[src/rtl/mem_arbiter_if.sv]
// Bundle of the fetch port, data port and memory-side signals shared by mem_arbiter.
// The arbiter uses the slave view; requesters and the memory model use the master view.
interface mem_arbiter_if;
   logic        if_req;
   logic [31:0] if_addr;
   logic [31:0] if_data;
   logic        if_ack;

   logic        dm_req;
   logic        dm_we;
   logic [3:0]  dm_sel;
   logic [31:0] dm_addr;
   logic [31:0] dm_wdata;
   logic [31:0] dm_rdata;
   logic        dm_ack;

   logic        mem_ce;
   logic        mem_we;
   logic [3:0]  mem_sel;
   logic [31:0] mem_addr;
   logic [31:0] mem_wdata;
   logic [31:0] mem_rdata;

   logic        stallreq;

   modport slave (
      input  if_req, if_addr, dm_req, dm_we, dm_sel, dm_addr, dm_wdata, mem_rdata,
      output if_data, if_ack, dm_rdata, dm_ack,
      output mem_ce, mem_we, mem_sel, mem_addr, mem_wdata, stallreq
   );

   modport master (
      output if_req, if_addr, dm_req, dm_we, dm_sel, dm_addr, dm_wdata, mem_rdata,
      input  if_data, if_ack, dm_rdata, dm_ack,
      input  mem_ce, mem_we, mem_sel, mem_addr, mem_wdata, stallreq
   );
endinterface

[src/rtl/mem_arbiter.sv]
// Shares one multi-cycle single-ported memory between instruction fetch and data access.
// state   | meaning
// IDLE    | no access in flight; grants an eligible requester (also the ack cycle)
// BUSY_IF | fetch owns the memory, mem_ce held while the wait counter runs down
// BUSY_DM | data port owns the memory, mem_ce held while the wait counter runs down
module mem_arbiter #(
   parameter int unsigned WAIT_CYCLES = 2
) (
   input  logic          clk,
   input  logic          rst,
   mem_arbiter_if.slave  arb
);

   typedef enum logic [1:0] {
      IDLE    = 2'd0,
      BUSY_IF = 2'd1,
      BUSY_DM = 2'd2
   } state_t;

   localparam logic [3:0] CNT_LOAD = 4'(WAIT_CYCLES - 1);

   state_t      r_state;
   state_t      w_state_nxt;
   logic [3:0]  r_cnt;
   logic        r_last_grant;

   logic        r_mem_ce;
   logic        r_mem_we;
   logic [3:0]  r_mem_sel;
   logic [31:0] r_mem_addr;
   logic [31:0] r_mem_wdata;
   logic        r_if_ack;
   logic        r_dm_ack;
   logic [31:0] r_if_data;
   logic [31:0] r_dm_rdata;

   logic        w_if_elig;
   logic        w_dm_elig;
   logic        w_grant_if;
   logic        w_grant_dm;
   logic        w_done;

   // A request still high during its own ack cycle is the old one, not a new one.
   assign w_if_elig = arb.if_req & ~r_if_ack;
   assign w_dm_elig = arb.dm_req & ~r_dm_ack;

   always_ff @(posedge clk) begin
      if (rst) r_state <= IDLE;
      else     r_state <= w_state_nxt;
   end

   always_comb begin
      w_state_nxt = r_state;
      case (r_state)
         IDLE: begin
            if (w_grant_dm)      w_state_nxt = BUSY_DM;
            else if (w_grant_if) w_state_nxt = BUSY_IF;
         end
         BUSY_IF, BUSY_DM: begin
            if (r_cnt == 4'd0) w_state_nxt = IDLE;
         end
         default: w_state_nxt = IDLE;
      endcase
   end

   // Contention favours DM unless DM won last time, so the ports alternate.
   always_comb begin
      w_grant_dm = 1'b0;
      w_grant_if = 1'b0;
      w_done     = 1'b0;
      case (r_state)
         IDLE: begin
            w_grant_dm = w_dm_elig & (~w_if_elig | ~r_last_grant);
            w_grant_if = w_if_elig & ~w_grant_dm;
         end
         BUSY_IF, BUSY_DM: w_done = (r_cnt == 4'd0);
         default: ;
      endcase
   end

   always_ff @(posedge clk) begin
      if (rst) begin
         r_cnt        <= 4'd0;
         r_last_grant <= 1'b0;
         r_mem_ce     <= 1'b0;
         r_mem_we     <= 1'b0;
         r_mem_sel    <= 4'd0;
         r_mem_addr   <= 32'd0;
         r_mem_wdata  <= 32'd0;
         r_if_ack     <= 1'b0;
         r_dm_ack     <= 1'b0;
         r_if_data    <= 32'd0;
         r_dm_rdata   <= 32'd0;
      end else begin
         r_if_ack <= 1'b0;
         r_dm_ack <= 1'b0;
         if (w_grant_dm || w_grant_if) begin
            r_mem_ce     <= 1'b1;
            r_mem_we     <= w_grant_dm & arb.dm_we;
            r_mem_sel    <= w_grant_dm ? arb.dm_sel   : 4'hF;
            r_mem_addr   <= w_grant_dm ? arb.dm_addr  : arb.if_addr;
            r_mem_wdata  <= w_grant_dm ? arb.dm_wdata : 32'd0;
            r_cnt        <= CNT_LOAD;
            r_last_grant <= w_grant_dm;
         end else if (w_done) begin
            r_mem_ce    <= 1'b0;
            r_mem_we    <= 1'b0;
            r_mem_sel   <= 4'd0;
            r_mem_addr  <= 32'd0;
            r_mem_wdata <= 32'd0;
            if (r_state == BUSY_IF) begin
               r_if_data <= arb.mem_rdata;
               r_if_ack  <= 1'b1;
            end else begin
               if (!r_mem_we) r_dm_rdata <= arb.mem_rdata;
               r_dm_ack <= 1'b1;
            end
         end else if (r_state != IDLE) begin
            r_cnt <= r_cnt - 4'd1;
         end
      end
   end

   assign arb.mem_ce    = r_mem_ce;
   assign arb.mem_we    = r_mem_we;
   assign arb.mem_sel   = r_mem_sel;
   assign arb.mem_addr  = r_mem_addr;
   assign arb.mem_wdata = r_mem_wdata;
   assign arb.if_ack    = r_if_ack;
   assign arb.dm_ack    = r_dm_ack;
   assign arb.if_data   = r_if_data;
   assign arb.dm_rdata  = r_dm_rdata;
   assign arb.stallreq  = (arb.if_req & ~r_if_ack) | (arb.dm_req & ~r_dm_ack);

endmodule
[src/flat_wrapper.sv]
// flat-port wrapper written by rule: the top's interface ports become plain ports
module mem_arbiter_flat 
#(
   parameter int unsigned WAIT_CYCLES = 2
)
  (clk, rst, arb_if_req, arb_if_addr, arb_dm_req, arb_dm_we, arb_dm_sel, arb_dm_addr, arb_dm_wdata, arb_mem_rdata, arb_if_data, arb_if_ack, arb_dm_rdata, arb_dm_ack, arb_mem_ce, arb_mem_we, arb_mem_sel, arb_mem_addr, arb_mem_wdata, arb_stallreq);
  mem_arbiter_if arb_i ();
  input  logic clk;
  input  logic rst;
  input wire logic [$bits(arb_i.if_req)-1:0] arb_if_req;
  input wire logic [$bits(arb_i.if_addr)-1:0] arb_if_addr;
  input wire logic [$bits(arb_i.dm_req)-1:0] arb_dm_req;
  input wire logic [$bits(arb_i.dm_we)-1:0] arb_dm_we;
  input wire logic [$bits(arb_i.dm_sel)-1:0] arb_dm_sel;
  input wire logic [$bits(arb_i.dm_addr)-1:0] arb_dm_addr;
  input wire logic [$bits(arb_i.dm_wdata)-1:0] arb_dm_wdata;
  input wire logic [$bits(arb_i.mem_rdata)-1:0] arb_mem_rdata;
  output wire logic [$bits(arb_i.if_data)-1:0] arb_if_data;
  output wire logic [$bits(arb_i.if_ack)-1:0] arb_if_ack;
  output wire logic [$bits(arb_i.dm_rdata)-1:0] arb_dm_rdata;
  output wire logic [$bits(arb_i.dm_ack)-1:0] arb_dm_ack;
  output wire logic [$bits(arb_i.mem_ce)-1:0] arb_mem_ce;
  output wire logic [$bits(arb_i.mem_we)-1:0] arb_mem_we;
  output wire logic [$bits(arb_i.mem_sel)-1:0] arb_mem_sel;
  output wire logic [$bits(arb_i.mem_addr)-1:0] arb_mem_addr;
  output wire logic [$bits(arb_i.mem_wdata)-1:0] arb_mem_wdata;
  output wire logic [$bits(arb_i.stallreq)-1:0] arb_stallreq;
  assign arb_i.if_req = arb_if_req;
  assign arb_i.if_addr = arb_if_addr;
  assign arb_i.dm_req = arb_dm_req;
  assign arb_i.dm_we = arb_dm_we;
  assign arb_i.dm_sel = arb_dm_sel;
  assign arb_i.dm_addr = arb_dm_addr;
  assign arb_i.dm_wdata = arb_dm_wdata;
  assign arb_i.mem_rdata = arb_mem_rdata;
  assign arb_if_data = arb_i.if_data;
  assign arb_if_ack = arb_i.if_ack;
  assign arb_dm_rdata = arb_i.dm_rdata;
  assign arb_dm_ack = arb_i.dm_ack;
  assign arb_mem_ce = arb_i.mem_ce;
  assign arb_mem_we = arb_i.mem_we;
  assign arb_mem_sel = arb_i.mem_sel;
  assign arb_mem_addr = arb_i.mem_addr;
  assign arb_mem_wdata = arb_i.mem_wdata;
  assign arb_stallreq = arb_i.stallreq;
  mem_arbiter #(.WAIT_CYCLES(WAIT_CYCLES)) u_core (.clk(clk), .rst(rst), .arb(arb_i));
endmodule
[config.mk]
export PLATFORM = ihp-sg13g2
export DESIGN_NAME = mem_arbiter_flat
export DESIGN_NICKNAME = d
export VERILOG_FILES = /design/src/rtl/mem_arbiter_if.sv /design/src/rtl/mem_arbiter.sv /design/src/flat_wrapper.sv
export SDC_FILE = /design/constraint.sdc
export NUM_CORES = 1
export LEC_CHECK = 0
export BUFFER_PORTS_ARGS = -buffer_cell sg13g2_buf_2
export CAP_MARGIN = 20
export CORE_ASPECT_RATIO = 0.6
export CORE_MARGIN = 24
export CORE_UTILIZATION = 25
export DETAILED_ROUTE_END_ITERATION = 7
export PLACE_DENSITY_LB_ADDON = 0.05
export SKIP_CTS_REPAIR_TIMING = 1
export SYNTH_ARGS = -nofsm -noshare
export SYNTH_HDL_FRONTEND = slang
export SYNTH_SLANG_ARGS = --single-unit
[constraint.sdc]
create_clock -name clk -period 1.8 [get_ports clk]
set_clock_uncertainty 0.1 [all_clocks]
set_input_delay 0.18 -clock clk [delete_from_list [all_inputs] [get_ports clk]]
set_output_delay 0.18 -clock clk [all_outputs]
set_load 0.01 [all_outputs]
==> results of run 1 <==
## state kept, by name, indices dropped and copies added, names as in the netlist, 2 cells and up
| name | cells |
|---|---|
| u_core.r_state | 2 |
| u_core.arb.mem_addr | 32 |
| u_core.arb.mem_wdata | 32 |
| u_core.r_cnt | 4 |
| u_core.arb.mem_sel | 4 |
| u_core.arb.if_data | 32 |
| u_core.arb.dm_rdata | 32 |
## synthesized netlist by cell type (all sizes together)
library cell    n
a21oi          72
a221oi          3
a22oi          35
and2           33
and3            2
and4            1
buf            55
dfrbpq        143
inv            73
mux2            1
nand2         130
nand2b         40
nand3           1
nand3b          2
nor2            6
nor2b           4
nor3            8
nor4            5
o21ai          73
or2             5
or4             2
tiehi           1
## cells by family after synthesis
logic type	Yosys count	synth area share, %
AO/OA/AOI/OAI	183	14.69
buffers and inverters	128	9.230
flip-flops	143	59.20
multiplexers	1	0.1533
other	1	0.06133
AND/OR/NAND/NOR	239	16.67
## worst min path at each step
stage,from,endpoint,cells after the start
after floorplan,arb_dm_wdata[0],u_core.arb.mem_wdata[0],2
after global placement,u_core.arb.mem_wdata[15],u_core.arb.mem_wdata[15],2
after detailed placement,u_core.arb.if_data[24],u_core.arb.if_data[24],2
after CTS,arb_dm_wdata[27],u_core.arb.mem_wdata[27],3
after global routing,arb_dm_addr[2],u_core.arb.mem_addr[2],3
final,arb_dm_addr[16],u_core.arb.mem_addr[16],3
## layout make-up
cell class	count	area (µm²)
clock buffers	49	2223
clock inverters	15	81.65
fillers	2918	26560
inverters	73	397.4
multi-input cells	423	3730
flip-flops and latches	143	7005
tie cells	143	1038
repair buffers	444	4610
## critical path: cells and delay by family (launching register included)
kind                   cells  cell delay (ns)
DFF                        1             0.24
and+or+nand+nor            3             0.77
buffers and inverters      2             0.31
AOI/OAI and AO/OA          1             0.06
## power by group through the flow
stage          combinational [mW]  clock, mW  sequential [mW]
3_3_place_gp                 1.00          0             4.76
5_1_grt                      1.21       5.63             4.75
3_5_place_dp                0.989          0             4.76
4_1_cts                     0.994       5.48             4.73
6_report                     1.09       5.39             4.73
2_1_floorplan               0.514          0             4.79
## per-layer routing
layer,wire (µm),share of wire (%),global-route usage [%]
Metal2,20520,58,15.61
Metal5,39,0.11,0
Metal4,91,0.26,0
Metal3,14870,42,10.31
==> impl_metrics.tcl, run 1 <==
set metrics [dict create \
    synthCells 695 \
    core_um2 45640 \
    grt_usage_pct 6.358 \
    crit_arrival_ns 1.66 \
    area_delta_synth_final_pct 61.26 \
    power_frac_clock_pct 48.1 \
    synth_area_leaders "dfrbpq_1, nand2_1, o21ai_1" \
    final_nets 1414 \
    timing.final.crit_share_pct 88.61 \
    synth_seq_cells 143 \
    fp.dieH_um 216.5 \
    final_common_cell "buf_2" \
    synth_cell_types 27 \
    power_mw 11.20 \
    worst_pin_slew_ns 0.4264 \
    pwr-share-comb_pct 9.7 \
    endpoint "u_core.arb.dm_rdata[5]" \
    crit-reg2reg-launch "u_core.r_cnt[0]" \
    dieArea_um2 71220 \
    crit_chain "or4_1 > nor3_1 > buf_8 > buf_2 > nand2b_1 > a21oi_1" \
    wire_per_inst_um 27.54 \
    ant_nets 0 \
    first_pass_iters 4 \
    reg2reg_depth 6 \
    final_max_slew_viol_count 0 \
    cpPeakStageDelay_ns 0.38 \
    dp_hpwl_um 28480 \
    avgSynthCellArea_um2 17.03 \
    start_util_pct 25.93 \
    worstSetupStartpoint "u_core.r_cnt[0]" \
    rsz0062_at_grt "no" \
    seq_area_frac_synth_pct 59.20 \
    p_int_mw 9.130 \
    dp_cells 1139 \
    worstHoldPathType "input pin to register" \
    ios 274 \
    clk_pin_slew_ns 0.02 \
    peakVddDrop_v 0.02489 \
    syn_area_um2 11840 \
    powerDensity_nw_per_um2 587.0 \
    fin_crit_ns 1.595 \
    clock_sinks 143 \
    fin_cells 1290 \
    drive_gt1_share_pct 26.12 \
    power_frac_seq_pct 42.2 \
    stdcell_area_um2 19090 \
    htree_num_levels 5 \
    vias 6157 \
    timing.final.ws_setup_ns 0.2050 \
    r2r_slack_ns 0.20 \
    violations "max-fanout violations" \
    cp-end-kind "register" \
    synth_top_cell_by_area "dfrbpq_1" \
    critPathSlowestCell "nor3_1" \
    switching_share_pct 18.50 \
    pre_cts_ws_ns 0.1919 \
    viasPerCell 4.773 \
    numCtsBuffers 49 \
    die_w_um 328.9 \
    grt_first_pass_wirelength_um 50110 \
    whs_ns 0.01249 \
    grt_antenna_before_repair 0 \
    grt_max_degree 17 \
    route.detailed.drc 0 \
    hold_viol 0 \
    cap_violations 0 \
    grt_pass1_vias 6552 \
    final_cell_mix "buf_2, dfrbpq_1, tiehi, nand2_1, inv_1" \
    synth_top_cell_area_share_pct 59.20 \
    p_leak_nw 1783 \
    worstPathMaxFanout 8 \
    drv_fanout 1 \
    outcome "complete, but fails checks" \
    port_buffers 273 \
    utilization_pct 41.82 \
    tap-cell-count 0 \
    fmax_mhz 627.0 \
    insertion_delay_ns 0.29 \
    place.gp.congestion 0.5542 \
    grt-ovfl-total 0 \
    drt-total-wl_um 35520 \
    path_class "register to register" \
    finalSetupTns_ns 0 \
    rows 43 \
    setup.worst_path.start_class "register" \
    setup_viol 0 \
    tritoncts "built" \
    n_antenna_cell 0 \
    max-slew-margin-rel_pct 83.00 \
    cp.required_ns 1.86 \
    p_switching_mw 2.072 \
    r2r_end "u_core.arb.dm_rdata[5]" \
    cts_max_path_buffers 3 \
    place_area_um2 15360 \
    yosys_warnings 1 \
    drtIter0Drc 198 \
    clk_root_buffer_cell "buf_16" \
]
No activity file was read; power rests on OpenSTA's default activity.
==> inputs of run 2 (changes only) <==
--- a/config.mk
+++ b/config.mk
@@ -11,6 +11,7 @@
 export CORE_MARGIN = 24
 export CORE_UTILIZATION = 25
 export DETAILED_ROUTE_END_ITERATION = 7
+export HOLD_SLACK_MARGIN = 0.08
 export PLACE_DENSITY_LB_ADDON = 0.05
 export SKIP_CTS_REPAIR_TIMING = 1
 export SYNTH_ARGS = -nofsm -noshare
==> impl_metrics.tcl, run 2 (same netlist as run 1, synthesis figures left out) <==
set metrics [dict create \
    grt_antenna_before_repair 0 \
    cts_max_path_buffers 3 \
    r2r_slack_ns 0.16 \
    core_um2 45640 \
    worstHoldPathType "input pin to register" \
    violations "max-fanout violations" \
    p_leak_nw 1760 \
    drive_gt1_share_pct 25.41 \
    reg2reg_depth 6 \
    holdPathStages 3 \
    r2r_end "u_core.arb.mem_addr[1]" \
    clk_pin_slew_ns 0.02 \
    path_class "input pin to register" \
    die_w_um 328.9 \
    num-fill-cells 2879 \
    hp-start "arb_dm_addr[0]" \
    min_to "u_core.arb.mem_addr[0]" \
    clk_root_buffer_cell "buf_16" \
    n_antenna_cell 0 \
    first_pass_iters 4 \
    dieArea_um2 71220 \
    tap-cell-count 0 \
    insertion_delay_ns 0.29 \
    ios 274 \
    peakVddDrop_v 0.02497 \
    start_util_pct 25.93 \
    final_cell_mix "buf_2, dfrbpq_1, tiehi, nand2_1, dlygate4sd3_1" \
    fmax_mhz 582.7 \
    final_max_slew_viol_count 0 \
    finalSetupTns_ns 0 \
    place.gp.congestion 0.5542 \
    highest_layer "Metal5" \
    area_delta_synth_final_pct 66.23 \
    final_common_cell "buf_2" \
    fp.dieH_um 216.5 \
    power_mw 11.25 \
    htree_num_levels 5 \
    timing.final.ws_setup_ns 0.08380 \
    wl_metal2_um 20940 \
    grt_max_degree 17 \
    fin_crit_ns 1.716 \
    dp_hpwl_um 28480 \
    ant_nets 0 \
    whs_ns 0.06991 \
    final_nets 1450 \
    grt_pass1_vias 6552 \
    cp-end-kind "register" \
    setup_viol 0 \
    numCtsBuffers 49 \
    grt-ovfl-total 0 \
    viasPerCell 4.787 \
    drv_fanout 1 \
    timing.final.crit_share_pct 95.34 \
    grt_first_pass_wirelength_um 50110 \
    port_buffers 273 \
    drtIter0Drc 209 \
    drt-total-wl_um 36210 \
    wire_per_inst_um 27.31 \
    setup.worst_path.start_class "input pin" \
    powerDensity_nw_per_um2 571.8 \
    route.detailed.drc 0 \
    utilization_pct 43.10 \
    grt_usage_pct 6.358 \
    hold_viol 0 \
    clock_sinks 143 \
    pre_cts_ws_ns 0.1919 \
    rsz0062_at_grt "no" \
    wl_metal4_um 251 \
    max-slew-margin-rel_pct 83.00 \
    crit_arrival_ns 1.77 \
    rows 43 \
    vias 6347 \
    worst_pin_slew_ns 0.4263 \
    outcome "complete, but fails checks" \
    cp.required_ns 1.86 \
    wl_metal3_um 14980 \
    tritoncts "built" \
    crit-reg2reg-launch "u_core.arb.dm_ack" \
    worstPathMaxFanout 7 \
    cap_violations 0 \
]
run 2: cell types whose count changed in the layout (fill, tap and decap cells not counted), sizes merged:
cell and change:
dlygate4sd3 +36
run 2: critical path, stage by stage:
cell and delay (ns):
dlygate4sd3_1 0.38, buf_2 0.13, nor3_1 0.12, buf_1 0.16, buf_1 0.19, and2_1 0.13, a22oi_1 0.06, dlygate4sd3_1 0.40
o21ai_1 0.04
run 2: power by group:
group / switching (mW) / internal [mW] / total [mW]
clock: 1.42 / 3.96 / 5.38
combinational: 0.574 / 0.566 / 1.14
sequential: 0.0870 / 4.64 / 4.73
run 2: area by class of cell:
class	instances	area (µm²)	share of cell area, %
sequential	143	7005	35.61
tie	143	1038	5.275
multi-input combinational	423	3730	18.96
timing repair buffer	480	5198	26.42
clock buffer	49	2223	11.30
inverter	73	397.4	2.020
clock inverter	15	81.65	0.4150
run 2: worst max-delay path by stage:
stage,from,endpoint
after floorplan,u_core.r_cnt[0],u_core.arb.mem_addr[1]
after global placement,u_core.r_cnt[0],u_core.arb.dm_rdata[1]
after detailed placement,u_core.r_cnt[0],u_core.arb.dm_rdata[20]
after CTS,u_core.r_cnt[0],u_core.arb.dm_rdata[22]
after global routing,rst,u_core.arb.mem_addr[1]
final,rst,u_core.arb.mem_addr[1]
run 2: stage by stage:
stage / cell area, µm² / instances
2_1_floorplan: 12870 / 837
3_3_place_gp: 15360 / 1139
3_5_place_dp: 15360 / 1139
4_1_cts: 17670 / 1203
5_1_grt: 19670 / 1326
6_report: 19670 / 1326
run 2: layer usage:
layer	vias up	global-route usage (%)
Metal5	-	0
Metal4	2	0
Metal3	38	10.31
Metal2	2824	15.61
Metal1	3483	-
==> inputs of run 3 (changes only) <==
--- a/config.mk
+++ b/config.mk
@@ -5,6 +5,7 @@
 export SDC_FILE = /design/constraint.sdc
 export NUM_CORES = 1
 export LEC_CHECK = 0
+export ABC_AREA = 1
 export BUFFER_PORTS_ARGS = -buffer_cell sg13g2_buf_2
 export CAP_MARGIN = 20
 export CORE_ASPECT_RATIO = 0.6
==> impl_metrics.tcl, run 3 <==
set metrics [dict create \
    setup.worst_path.start_class "register" \
    cp.required_ns 1.87 \
    hp-start "arb_if_addr[19]" \
    tap-cell-count 0 \
    max-slew-margin-rel_pct 87.32 \
    grt_pass1_vias 7071 \
    worstPathMaxFanout 8 \
    power_mw 11.75 \
    insertion_delay_ns 0.29 \
    drtIter0Drc 166 \
    tritoncts "built" \
    place.gp.congestion 0.5624 \
    powerDensity_nw_per_um2 591.3 \
    finalSetupTns_ns 0 \
    dp_hpwl_um 29580 \
    worstSetupStartpoint "u_core.r_state[1]" \
    cts_max_path_buffers 3 \
    grt_max_degree 17 \
    port_buffers 273 \
    die_w_um 334.3 \
    path_class "register to register" \
    setup_viol 0 \
    fin_crit_ns 1.572 \
    dieArea_um2 73460 \
    grt_first_pass_wirelength_um 51290 \
    htree_num_levels 5 \
    fmax_mhz 636.2 \
    grt_antenna_before_repair 0 \
    start_util_pct 25.84 \
    viasPerCell 4.841 \
    critPathSlowestCell "nor2_1" \
    grt-ovfl-total 0 \
    p_leak_nw 1864 \
    clk_pin_slew_ns 0.02 \
    final_max_slew_viol_count 0 \
    synth_top_cell_by_area "dfrbpq_1" \
    grt_usage_pct 6.353 \
    hold_viol 0 \
    drv_fanout 1 \
    fp.dieH_um 219.8 \
    final_nets 1504 \
    final_common_cell "buf_2" \
    num-fill-cells 3028 \
    first_pass_iters 4 \
    drive_gt1_share_pct 27.03 \
    crit_arrival_ns 1.64 \
    vias 6681 \
    rsz0062_at_grt "no" \
    outcome "complete, but fails checks" \
    seq_area_frac_synth_pct 56.99 \
    cap_violations 0 \
    avgSynthCellArea_um2 16.11 \
    synth_cell_types 24 \
    worst_pin_slew_ns 0.3180 \
    synthCells 763 \
    synthTopCellsByCount "nand2_1, dfrbpq_1, a21oi_1" \
    worstHoldPathType "input pin to register" \
    cp-end-kind "register" \
    drt-total-wl_um 36490 \
    crit_chain "nor2_1 > buf_2 > buf_1 > buf_1 > nand4_1 > nand2_1 > nand2_1 > a21oi_1" \
    synth_seq_cells 143 \
    peakVddDrop_v 0.01296 \
    final_cell_mix "buf_2, nand2_1, dfrbpq_1, tiehi, a21oi_1" \
    core_um2 47580 \
    synth_top_cell_area_share_pct 56.99 \
    synth_area_leaders "dfrbpq_1, nand2_1, a21oi_1" \
    ios 274 \
    syn_area_um2 12290 \
    crit-reg2reg-launch "u_core.r_state[1]" \
    timing.final.crit_share_pct 87.33 \
    yosys.cell_count.top_type "nand2_1" \
    clk_root_buffer_cell "buf_16" \
    cpPeakStageDelay_ns 0.22 \
    area_delta_synth_final_pct 61.59 \
    route.detailed.drc 0 \
    numCtsBuffers 49 \
    wire_per_inst_um 26.44 \
    synth_ff_type "dfrbpq_1" \
    ant_nets 0 \
    clock_sinks 143 \
    violations "max-fanout violations" \
    rows 44 \
    n_antenna_cell 0 \
    yosys_warnings 1 \
]
[run 3: changes by cell type in the layout (fill, tap and decap cells not counted), moves of 7 or more]
cell,delta
nand2_1,+71
nand4_1,+32
o21ai_1,-7
a22oi_1,-35
nand2b_1,-40
nand2_2,+12
buf_1,+7
and2_1,-33
a21oi_1,+62
a21oi_2,+11
dlygate4sd3_1,-22
[run 3: metal layers]
| metal | wire length, µm | global-route usage, % |
|---|---|---|
| Metal2 | 19530 | 14.52 |
| Metal4 | 111 | 0 |
| Metal3 | 16850 | 11.21 |
| Metal5 | 0 | 0 |
[run 3: final timing paths]
kind	end	slack, ns	cells after the start
worst max-delay path	u_core.arb.mem_addr[25]	0.23	8
worst min-delay path	u_core.arb.mem_addr[19]	0.06	5
worst max register to register	u_core.arb.mem_addr[25]	0.23	8
worst min register to register	u_core.arb.dm_rdata[16]	0.18	2
[run 3: worst max-delay path: cells and delay by family, from the launching register on]
| kind | cells | cell delay, ns |
|---|---|---|
| buffers and inverters | 3 | 0.56 |
| DFF | 1 | 0.18 |
| and+or+nand+nor | 4 | 0.52 |
| AOI/OAI and AO/OA | 1 | 0.09 |
[run 3: report_power, final]
group	total (mW)	switching [mW]	internal (mW)
Sequential	4.88	0.115	4.76
Combinational	1.51	0.836	0.670
Clock	5.36	1.40	3.96
[run 3: cell families after synthesis]
group,count (synthesis),share of synthesized area [%]
other,1,0.05904
XOR/XNOR,1,0.1181
flip-flops,143,56.99
AO/OA/AOI/OAI,211,16.06
buffers and inverters,140,9.387
AND/OR/NAND/NOR,267,17.39
[run 3: per-stage QoR]
stage	hold WS [ns]	utilization [%]	instances	cell area [µm²]	worst slack (ns)
2_1_floorplan	0.1791	-	905	13320	0.6279
3_3_place_gp	0.1784	33.44	1215	15910	0.2264
3_5_place_dp	0.1782	33.44	1215	15910	0.1800
4_1_cts	-0.07964	38.28	1279	18210	0.2143
5_1_grt	0.08209	41.75	1380	19860	0.06728
6_report	0.05896	41.75	1380	19860	0.2281
[run 3: layout make-up]
type                       instances  area (µm²)  share of cell area, %
clock buffer                      49        2223                  11.19
clock inverter                    15       81.65                 0.4110
inverter                          80       444.5                  2.238
multi-input combinational        479        4126                  20.77
sequential                       143        7005                  35.27
tie                              143        1038                  5.225
timing repair buffer             471        4946                  24.90
